**src/rtl/lc3b_mem_arbiter_pkg.sv**
```systemverilog
// ============================================================================
// Module : lc3b_mem_arbiter_pkg
// Brief  : Shared types for the LC-3b instruction/data memory-port arbiter.
// Rev    : 1.0 - initial release
// ============================================================================
`default_nettype none

package lc3b_mem_arbiter_pkg;

  typedef enum logic [1:0] {
    arb_idle    = 2'd0,
    arb_grant_i = 2'd1,
    arb_grant_d = 2'd2
  } lc3b_arb_state;

  typedef enum logic {
    arb_inst = 1'b0,
    arb_data = 1'b1
  } lc3b_arb_port;

  localparam logic [1:0] c_full_word_mask = 2'b11;

endpackage

`default_nettype wire

```
**src/rtl/lc3b_arb_watchdog.sv**
```systemverilog
// ============================================================================
// Module : lc3b_arb_watchdog
// Brief  : Saturating wait counter with a sticky timeout flag; 0 disables it.
// Rev    : 1.0 - initial release
// ============================================================================
`default_nettype none

module lc3b_arb_watchdog #(
  parameter int unsigned TIMEOUT_CYCLES = 255
) (
  input  logic clk,
  input  logic reset,
  input  logic i_clear,
  input  logic i_enable,
  output logic o_timeout
);

  localparam int CW = (TIMEOUT_CYCLES < 2) ? 1 : $clog2(TIMEOUT_CYCLES + 1);
  localparam logic [CW-1:0] c_limit   = CW'(TIMEOUT_CYCLES);
  localparam logic          c_enabled = (TIMEOUT_CYCLES != 0);

  logic [CW-1:0] r_count;
  logic [CW-1:0] w_count_next;
  logic          r_flag;

  // Counter parks at the limit instead of wrapping back to zero.
  always_comb begin
    w_count_next = r_count;
    if (i_clear)
      w_count_next = '0;
    else if (c_enabled && i_enable && (r_count != c_limit))
      w_count_next = r_count + 1'b1;
  end

  always_ff @(posedge clk) begin
    if (reset) begin
      r_count <= '0;
      r_flag  <= 1'b0;
    end else begin
      r_count <= w_count_next;
      r_flag  <= r_flag | (c_enabled && (w_count_next == c_limit));
    end
  end

  assign o_timeout = r_flag;

endmodule

`default_nettype wire

```
**src/rtl/lc3b_mem_arbiter.sv**
```systemverilog
// ============================================================================
// Module : lc3b_mem_arbiter
// Brief  : Shares one LC-3b memory port between instruction fetch and data
//          accesses. Optional macro ARB_ROUND_ROBIN_EN selects round-robin
//          on contention; otherwise data has fixed priority.
// Rev    : 1.0 - initial release
// ============================================================================
`default_nettype none

module lc3b_mem_arbiter
  import lc3b_mem_arbiter_pkg::*;
#(
  parameter int unsigned TIMEOUT_CYCLES = 255
) (
  input  logic        clk,
  input  logic        reset,
  input  logic        i_read,
  input  logic [15:0] i_address,
  output logic [15:0] i_rdata,
  output logic        i_resp,
  input  logic        d_read,
  input  logic        d_write,
  input  logic [1:0]  d_byte_enable,
  input  logic [15:0] d_address,
  input  logic [15:0] d_wdata,
  output logic [15:0] d_rdata,
  output logic        d_resp,
  output logic        mem_read,
  output logic        mem_write,
  output logic [1:0]  mem_byte_enable,
  output logic [15:0] mem_address,
  output logic [15:0] mem_wdata,
  input  logic [15:0] mem_rdata,
  input  logic        mem_resp,
  output logic        arb_timeout
);

  lc3b_arb_state r_state;
  lc3b_arb_state w_state_next;
  lc3b_arb_state w_contend_state;
  lc3b_arb_port  r_last_grant;

  logic w_i_req;
  logic w_d_req;
  logic w_granted;

  assign w_i_req   = i_read;
  assign w_d_req   = d_read | d_write;
  assign w_granted = (r_state != arb_idle);

`ifdef ARB_ROUND_ROBIN_EN
  assign w_contend_state = (r_last_grant == arb_inst) ? arb_grant_d : arb_grant_i;
`else
  // Grant history is still tracked so it is observable, but data always wins.
  assign w_contend_state = (r_last_grant == arb_inst) ? arb_grant_d : arb_grant_d;
`endif

  always_ff @(posedge clk) begin
    if (reset) begin
      r_state      <= arb_idle;
      r_last_grant <= arb_inst;
    end else begin
      r_state <= w_state_next;
      if ((r_state == arb_idle) && (w_state_next != arb_idle))
        r_last_grant <= (w_state_next == arb_grant_d) ? arb_data : arb_inst;
    end
  end

  // A response or a withdrawn request both end the grant.
  always_comb begin
    w_state_next = r_state;
    unique case (r_state)
      arb_idle: begin
        if (w_i_req && w_d_req) w_state_next = w_contend_state;
        else if (w_d_req)       w_state_next = arb_grant_d;
        else if (w_i_req)       w_state_next = arb_grant_i;
      end
      arb_grant_i: if (mem_resp || !w_i_req) w_state_next = arb_idle;
      arb_grant_d: if (mem_resp || !w_d_req) w_state_next = arb_idle;
      default:     w_state_next = arb_idle;
    endcase
  end

  always_comb begin
    mem_read        = 1'b0;
    mem_write       = 1'b0;
    mem_byte_enable = 2'b00;
    mem_address     = 16'h0000;
    mem_wdata       = 16'h0000;
    unique case (r_state)
      arb_grant_i: begin
        mem_read        = 1'b1;
        mem_byte_enable = c_full_word_mask;
        mem_address     = i_address;
      end
      arb_grant_d: begin
        mem_read        = d_read & ~d_write;
        mem_write       = d_write;
        mem_byte_enable = d_byte_enable;
        mem_address     = d_address;
        mem_wdata       = d_wdata;
      end
      default: ;
    endcase
  end

  assign i_resp  = (r_state == arb_grant_i) & mem_resp;
  assign d_resp  = (r_state == arb_grant_d) & mem_resp;
  assign i_rdata = w_granted ? mem_rdata : 16'h0000;
  assign d_rdata = w_granted ? mem_rdata : 16'h0000;

  lc3b_arb_watchdog #(
    .TIMEOUT_CYCLES(TIMEOUT_CYCLES)
  ) u_watchdog (
    .clk      (clk),
    .reset    (reset),
    .i_clear  (r_state == arb_idle),
    .i_enable (w_granted & ~mem_resp),
    .o_timeout(arb_timeout)
  );

endmodule

`default_nettype wire

```
**config.mk**
```make
export PLATFORM = ihp-sg13g2
export DESIGN_NAME = lc3b_mem_arbiter
export DESIGN_NICKNAME = d
export VERILOG_FILES = /design/src/rtl/lc3b_mem_arbiter_pkg.sv /design/src/rtl/lc3b_arb_watchdog.sv /design/src/rtl/lc3b_mem_arbiter.sv
export SDC_FILE = /design/constraint.sdc
export NUM_CORES = 1
export LEC_CHECK = 0
export ABC_AREA = 1
export BUFFER_PORTS_ARGS = -buffer_cell sg13g2_buf_2
export CORE_MARGIN = 30
export CORE_UTILIZATION = 36
export CTS_CLUSTER_SIZE = 7
export DETAILED_ROUTE_END_ITERATION = 10
export GPL_TIMING_DRIVEN = 0
export PLACE_DENSITY = 0.84
export SETUP_SLACK_MARGIN = 0.5
export SLEW_MARGIN = 20
export SYNTH_ARGS = -nofsm -noshare
export SYNTH_HDL_FRONTEND = slang
export SYNTH_SLANG_ARGS = --single-unit
```
**constraint.sdc**
```tcl
create_clock -name clk -period 2.69 [get_ports clk]
set_input_delay 0.538 -clock clk [delete_from_list [all_inputs] [get_ports clk]]
set_output_delay 0.538 -clock clk [all_outputs]
set_load 0.02 [all_outputs]
```
==> results of run 1 <==
metal layers:
layer	wire [µm]	up-vias	part of all wire, %
Metal1	-	907	-
Metal2	4580	669	50
Metal3	4480	6	49
Metal4	52	0	0.57
Metal5	0	-	0
worst max-delay path, delay by kind of cell, from the launching register on:
family / cells / cell delay, ps
and+or+nand+nor: 2 / 160
DFF: 1 / 210
buffers and inverters: 6 / 750
AOI/OAI and AO/OA: 1 / 50
cells in the final DEF (no fill, tap or decap), drive strengths merged:
| master | count |
|---|---|
| tiehi | 11 |
| nand2 | 32 |
| a21o | 2 |
| nor2b | 33 |
| nor2 | 18 |
| o21ai | 20 |
| a21oi | 9 |
| nand2b | 2 |
| xnor2 | 1 |
| inv | 36 |
| nor3 | 4 |
| nand3 | 5 |
| dfrbpq | 11 |
| nand4 | 1 |
| buf | 175 |
| and3 | 1 |
kinds of logic after synthesis:
kind of cell / count (synthesis) / synth area share [%]
buffers and inverters: 58 / 17.7
DFF: 11 / 26.4
and+or+nand+nor: 96 / 40.4
AOI/OAI and AO/OA: 31 / 14.4
xor gates and xnor gates: 1 / 0.711
other: 1 / 0.356
flip-flops by register name, indices dropped and copies added (netlist names):
register              flops
r_state                   2
u_watchdog.o_timeout      1
u_watchdog.r_count        8
per-stage QoR:
step,setup slack [ps],instance area (µm²)
4_1_cts,819,3500
2_1_floorplan,1260,2110
3_3_place_gp,1160,3400
6_report,829,3500
5_1_grt,694,3500
3_5_place_dp,1020,3450
area by class of cell:
class	instances	area, µm²	area share [%]
multi-input cells	128	1130	32.4
plain buffers	23	169	4.82
clock buffers	3	43.5	1.24
clock inverters	1	5.44	0.155
inverters	35	192	5.49
repair buffers	149	1340	38.2
flip-flops and latches	11	539	15.4
tie cells	11	79.8	2.28
how the worst max path moves through the flow:
stage	startpoint	end	slack [ps]	cells after the start
3_5_place_dp	r_state[1]	i_rdata[6]	1020	8
6_report	r_state[0]	mem_address[9]	830	9
2_1_floorplan	mem_rdata[10]	i_rdata[10]	1260	2
5_1_grt	r_state[0]	mem_address[7]	690	9
4_1_cts	r_state[1]	i_rdata[6]	820	8
3_3_place_gp	r_state[0]	mem_address[10]	1160	7
report_power, final:
group	switching [µW]	internal, µW
Combinational	149	110
Clock	34.3	42.1
Sequential	2.09	225
==> out/qor_table.md, run 1 <==
| Result | Value |
|---|---|
| Run status | finished clean |
| Total power | 563 µW |
| Startpoint of the most critical hold path | u_watchdog.o_timeout |
| Gr busiest metal | Metal2 |
| # port buffers | 142 |
| Floorplan Core Area | 0.00538 mm² |
| Total setup buffers inserted after CTS | 0 |
| Destination of the worst hold path | u_watchdog.o_timeout |
| Number of fillers in the final layout | 315 |
| Via/cell ratio | 4.38 |
| Post-route insts no fill | 361 |
| Total of endpoints with negative setup slack in the final report | 0 |
| Die W | 135 µm |
| Final core utilization | 65.1% |
| Yosys reg bits | 11 |
| Row cnt | 19 |
| Number of detailed-route iterations in the first pass | 4 |
| Detailed-route DRC error count | 0 |
| TNS Setup | 0 ps |
| Tightest Pin Transition | 165 ps |
| Worst EP required | 2150 ps |
| Combined global-route utilization of all metal layers | 6.29% |
| Count of clock tree sinks | 11 |
| Synthesized instance count | 198 |
| Category of the worst setup path capture point | primary output |
| Skew-Pair Late Insertion Delay | 170 ps |
| Buffer levels on the longest clock path | 2 |
| Mean Syn Cell Area | 10.3 µm² |
| Leading area contributor after synthesis | sg13g2_dfrbpq_1 |
| Sequential area share after synthesis | 26.4% |
| Post-layout min period | 1860 ps |
| Clock tree from TritonCTS | done |
| Arrival time reported for the critical path endpoint | 1320 ps |
| R2R depth | 10 |
| Top-area cell type share of the netlist area | 26.4% |
| Wire per inst | 25.3 µm |
| Crit path max-delay cell type | sg13g2_dfrbpq_1 |
| Max H-tree Level | 1 |
| Pins over their fanout limit | 0 |
| Netlist area before placement | 0.00204 mm² |
| Final clock skew | 0.569 ps |
| TritonCTS Buffers | 3 |
| Clock-pin slew of the registers on the worst-case setup and hold paths | 40 ps |
| Antenna violations before repair | 0 |
| Final nets | 434 |
| Setup repair after global routing missed its margin | no |
| Die Ht | 135 µm |
| Count of boundary I/O pins | 143 |
| Iter 0 DRT Violations | 58 |
| Fraction of layout cells with a size suffix above 1 | 43.5% |
| Final worst-path cycle share | 69.2% |
| Area growth from synthesis to layout | 71.6% |
| Max-slew violation count | 0 |
| Congestion Overflow GR | 0 |
| Number of unique standard cell types used by synthesis | 23 |
| Detailed Route WL | 9120 µm |
| # Max-Cap Violations | 0 |
| Power density normalized to cell area | 161 mW/mm² |
| Commonest cells in the synthesized netlist | 34 x sg13g2_inv_1, 32 x sg13g2_nor2b_1, 28 x sg13g2_nand2_1 |
| Antenna fix cells | 0 |
| End of the worst register-to-register path | u_watchdog.o_timeout |
| Number of placed instances with taps included | 357 |
| Number of tap cells added at floorplan | 0 |
| Metal2 usage in global routing | 14.7% |
| Number of endpoints with negative hold slack in the final report | 0 |
| Top FF cell, synth | sg13g2_dfrbpq_1 |
| Area contributors post-synth | sg13g2_dfrbpq_1 26%, sg13g2_nor2b_1 14%, sg13g2_nand2_1 10%, sg13g2_inv_1 9.1%, sg13g2_o21ai_1 8.9% |
| Source of the worst register-to-register timing path | u_watchdog.r_count[1] |
| First-pass GRT wire length | 12000 µm |
| Slowest cell delay on critical path | 210 ps |
| Hold_ws | 315 ps |
| Most frequent cell after synthesis | sg13g2_inv_1 |
| Die ar. | 0.0183 mm² |
| Dominant cell type by count on the critical path | sg13g2_buf_1 |
| List of cells traversed by the critical path | inv_1 > nor2_1 > buf_1 > buf_1 > buf_1 > buf_1 > nand2_1 > o21ai_1 > buf_2 |
| Register-to-register setup slack | 1510 ps |
| Number of synthesis warnings | 1 |
| Routed vias | 1582 |
| Tightest Hold Check Type | reg2reg |
| Highest net fanout along the worst path | 8 |
| Kind of critical path | reg2out |
| Library cell used as clock root buffer | sg13g2_buf_4 |
| # hold bufs at CTS | 0 |
| Fmax | 537 MHz |
| Relative slew slack | 93.4% |
| Cell depth of the worst min-delay path | 2 |
| Placer Congestion | 0.617 |
| Metal3 capacity usage during global routing | 10.9% |
| Effective utilization at floorplan | 38.0% |
| Number of gates given a new drive strength after cts | 0 |
| Leakage power | 0.137 µW |
| Fraction of Metal4 tracks used by global routing | 0% |
| Startpoint Class | flop |
| Dpl hpwl | 8430 µm |
| Via count of the first global-routing pass | 1538 |
| Post-detailed-route count of antenna-violating nets | 0 |
| Max IR drop VDD | 2.35 mV |
| Pin count of the biggest net entering global routing | 9 |
Power figures use the tool's default switching activity.
==> run 2, diff against run 1 <==
Clock period 2.69 ns to 1.75 ns, I/O delays scaled along.
==> out/qor_table.md, run 2 (synthesis results as in run 1) <==
| Result | Value |
|---|---|
| Run status | finished clean |
| List of cells traversed by the critical path | inv_2 > nor2_2 > buf_1 > buf_1 > buf_1 > buf_2 > buf_1 > buf_1 > buf_2 > buf_1 > buf_2 > nand2_2 > a21oi_2 > buf_1 > o21ai_1 > a21oi_1 |
| Metal2 usage in global routing | 21.8% |
| Placer Congestion | 0.617 |
| Most used cells in the layout excluding fill and tap cells | 136 x sg13g2_buf_2, 37 x sg13g2_buf_8, 33 x sg13g2_inv_1, 26 x sg13g2_buf_1, 24 x sg13g2_nor2b_2 |
| Post-route insts no fill | 397 |
| # hold bufs at CTS | 0 |
| Die W | 135 µm |
| Max IR drop VDD | 2.81 mV |
| Destination of the worst hold path | u_watchdog.o_timeout |
| # port buffers | 142 |
| Crit path max-delay cell type | sg13g2_dfrbpq_2 |
| Max-slew violation count | 0 |
| Relative slew slack | 89.2% |
| Post-layout min period | 1580 ps |
| Number of endpoints with negative hold slack in the final report | 0 |
| Library cell used as clock root buffer | sg13g2_buf_4 |
| Skew-Pair Late Insertion Delay | 170 ps |
| Final clock skew | 2.06 ps |
| Most common library cell in the layout ignoring fill and taps | sg13g2_buf_2 |
| Slowest cell delay on critical path | 220 ps |
| Row cnt | 19 |
| Gr busiest metal | Metal2 |
| R2R depth | 16 |
| Die ar. | 0.0183 mm² |
| Kind of critical path | reg2reg |
| End of the worst register-to-register path | r_state[0] |
| Power density normalized to cell area | 250 mW/mm² |
| Clock-pin slew of the registers on the worst-case setup and hold paths | 40 ps |
| Antenna violations before repair | 0 |
| Category of the worst setup path capture point | flop |
| Startpoint of the most critical hold path | u_watchdog.o_timeout |
| Placed inst area | 0.00345 mm² |
| Congestion Overflow GR | 0 |
| Startpoint Class | flop |
| Combined global-route utilization of all metal layers | 8.43% |
| Number of placed instances with taps included | 357 |
| FF+latch area | 543 µm² |
| Biggest register | u_watchdog.r_count |
| Effective utilization at floorplan | 38.0% |
| Max reg flops | 8 |
| Final core utilization | 89.3% |
| Setup repair after global routing missed its margin | yes |
| Via/cell ratio | 5.92 |
| Fmax | 632 MHz |
| Clock tree from TritonCTS | done |
| Number of fillers in the final layout | 123 |
| TritonCTS Buffers | 3 |
| Number of tap cells added at floorplan | 0 |
| TNS Setup | 0 ps |
| Detailed Route WL | 15200 µm |
| Dpl hpwl | 8430 µm |
| Antenna fix cells | 0 |
| Final nets | 470 |
| Highest net fanout along the worst path | 3 |
| Number of detailed-route iterations in the first pass | 5 |
| Floorplan Core Area | 0.00538 mm² |
| First-pass GRT wire length | 16200 µm |
| Metal3 capacity usage during global routing | 12.7% |
| Wire per inst | 38.4 µm |
| Total Metal3 wirelength after detailed routing | 6360 µm |
| Buffer levels on the longest clock path | 2 |
| Total of endpoints with negative setup slack in the final report | 0 |
| Routed vias | 2349 |
| Detailed-route DRC error count | 0 |
| Max H-tree Level | 1 |
| Fraction of layout cells with a size suffix above 1 | 61.0% |
| Count of boundary I/O pins | 143 |
| Area of the multi-input gates | 0.00129 mm² |
| Count of clock tree sinks | 11 |
| # Max-Cap Violations | 0 |
| Post-detailed-route count of antenna-violating nets | 0 |
| Cell depth of the worst min-delay path | 2 |
| Cell area after layout | 0.00480 mm² |
| Register-to-register setup slack | 170 ps |
| Arrival time reported for the critical path endpoint | 1620 ps |
| Tightest Hold Check Type | reg2reg |
| Total routed wire length on the Metal2 layer | 7240 µm |
| Source of the worst register-to-register timing path | r_state[0] |
| Fraction of Metal4 tracks used by global routing | 0.380% |
| Via count of the first global-routing pass | 1912 |
| Worst EP required | 1790 ps |
| Iter 0 DRT Violations | 236 |
| Dominant cell type by count on the critical path | sg13g2_buf_1 |
| Die Ht | 135 µm |
| Pin count of the biggest net entering global routing | 9 |
| Tightest Pin Transition | 270 ps |
| Area growth from synthesis to layout | 135% |
| Final worst-path cycle share | 90.5% |
| Sum of Metal4 wire segment lengths after detailed routing | 1600 µm |
| Pins over their fanout limit | 0 |
| Leakage power | 0.114 µW |
-- run 2: cell count changes in the layout (fill, tap and decap cells not counted), moves of 3 or more --
cell            delta
sg13g2_nor2_1      -4
sg13g2_buf_2       -7
sg13g2_nand2_2    +13
sg13g2_nand2_1    -13
sg13g2_nor2_2      +4
sg13g2_nor2b_2    +23
sg13g2_buf_8      +37
sg13g2_nor2b_1    -23
sg13g2_buf_16      +7
sg13g2_buf_1       -3
-- run 2: cell type report --
class	instances	share of cell area (%)
repair buffers	185	48.2
multi-input cells	128	26.9
flip-flops and latches	11	11.3
plain buffers	23	6.76
inverters	35	4.16
tie cells	11	1.66
clock buffers	3	0.907
clock inverters	1	0.113
-- run 2: how the worst max path moves through the flow --
stage	startpoint	to	slack [ps]	cells after the start
2_1_floorplan	r_state[1]	i_rdata[10]	540	5
3_3_place_gp	r_state[0]	mem_address[10]	410	7
3_5_place_dp	r_state[1]	i_rdata[6]	260	8
4_1_cts	r_state[0]	mem_address[10]	420	9
5_1_grt	r_state[0]	r_state[1]	130	17
6_report	r_state[0]	r_state[0]	170	16
-- run 2: where the power goes --
group | switching [µW] | internal, µW | total, µW
logic | 345 | 384 | 729
registers | 5.23 | 348 | 353
clock network | 56.5 | 64.8 | 121
total | 407 | 796 | 1200
-- run 2: what timing repair did --
| action | CTS | global route |
|---|---|---|
| setup buffers | 25 | 11 |
| pin swaps | 5 | 10 |
| endpoints found under the setup margin | 69 | 69 |
| resized for setup | 92 | 49 |
-- run 2: metrics by stage --
| step | setup WS, ps | power [µW] | hold WS (ps) |
|---|---|---|---|
| 2_1_floorplan | 545 | 555 | 299 |
| 3_3_place_gp | 411 | 742 | 293 |
| 3_5_place_dp | 264 | 754 | 309 |
| 4_1_cts | 424 | 1060 | 323 |
| 5_1_grt | 129 | 1230 | 340 |
| 6_report | 167 | 1200 | 317 |
-- run 2: layer usage --
layer	vias up	share of wire, %
Metal5	-	0.27
Metal4	7	11
Metal3	228	42
Metal2	1131	47
Metal1	983	-
-- run 2: worst max-delay path: cells and delay by family (launching register included) --
family,cells,cell delay [ps]
AOI/OAI and AO/OA,3,280
buffers and inverters,11,850
DFF,1,220
and+or+nand+nor,2,130
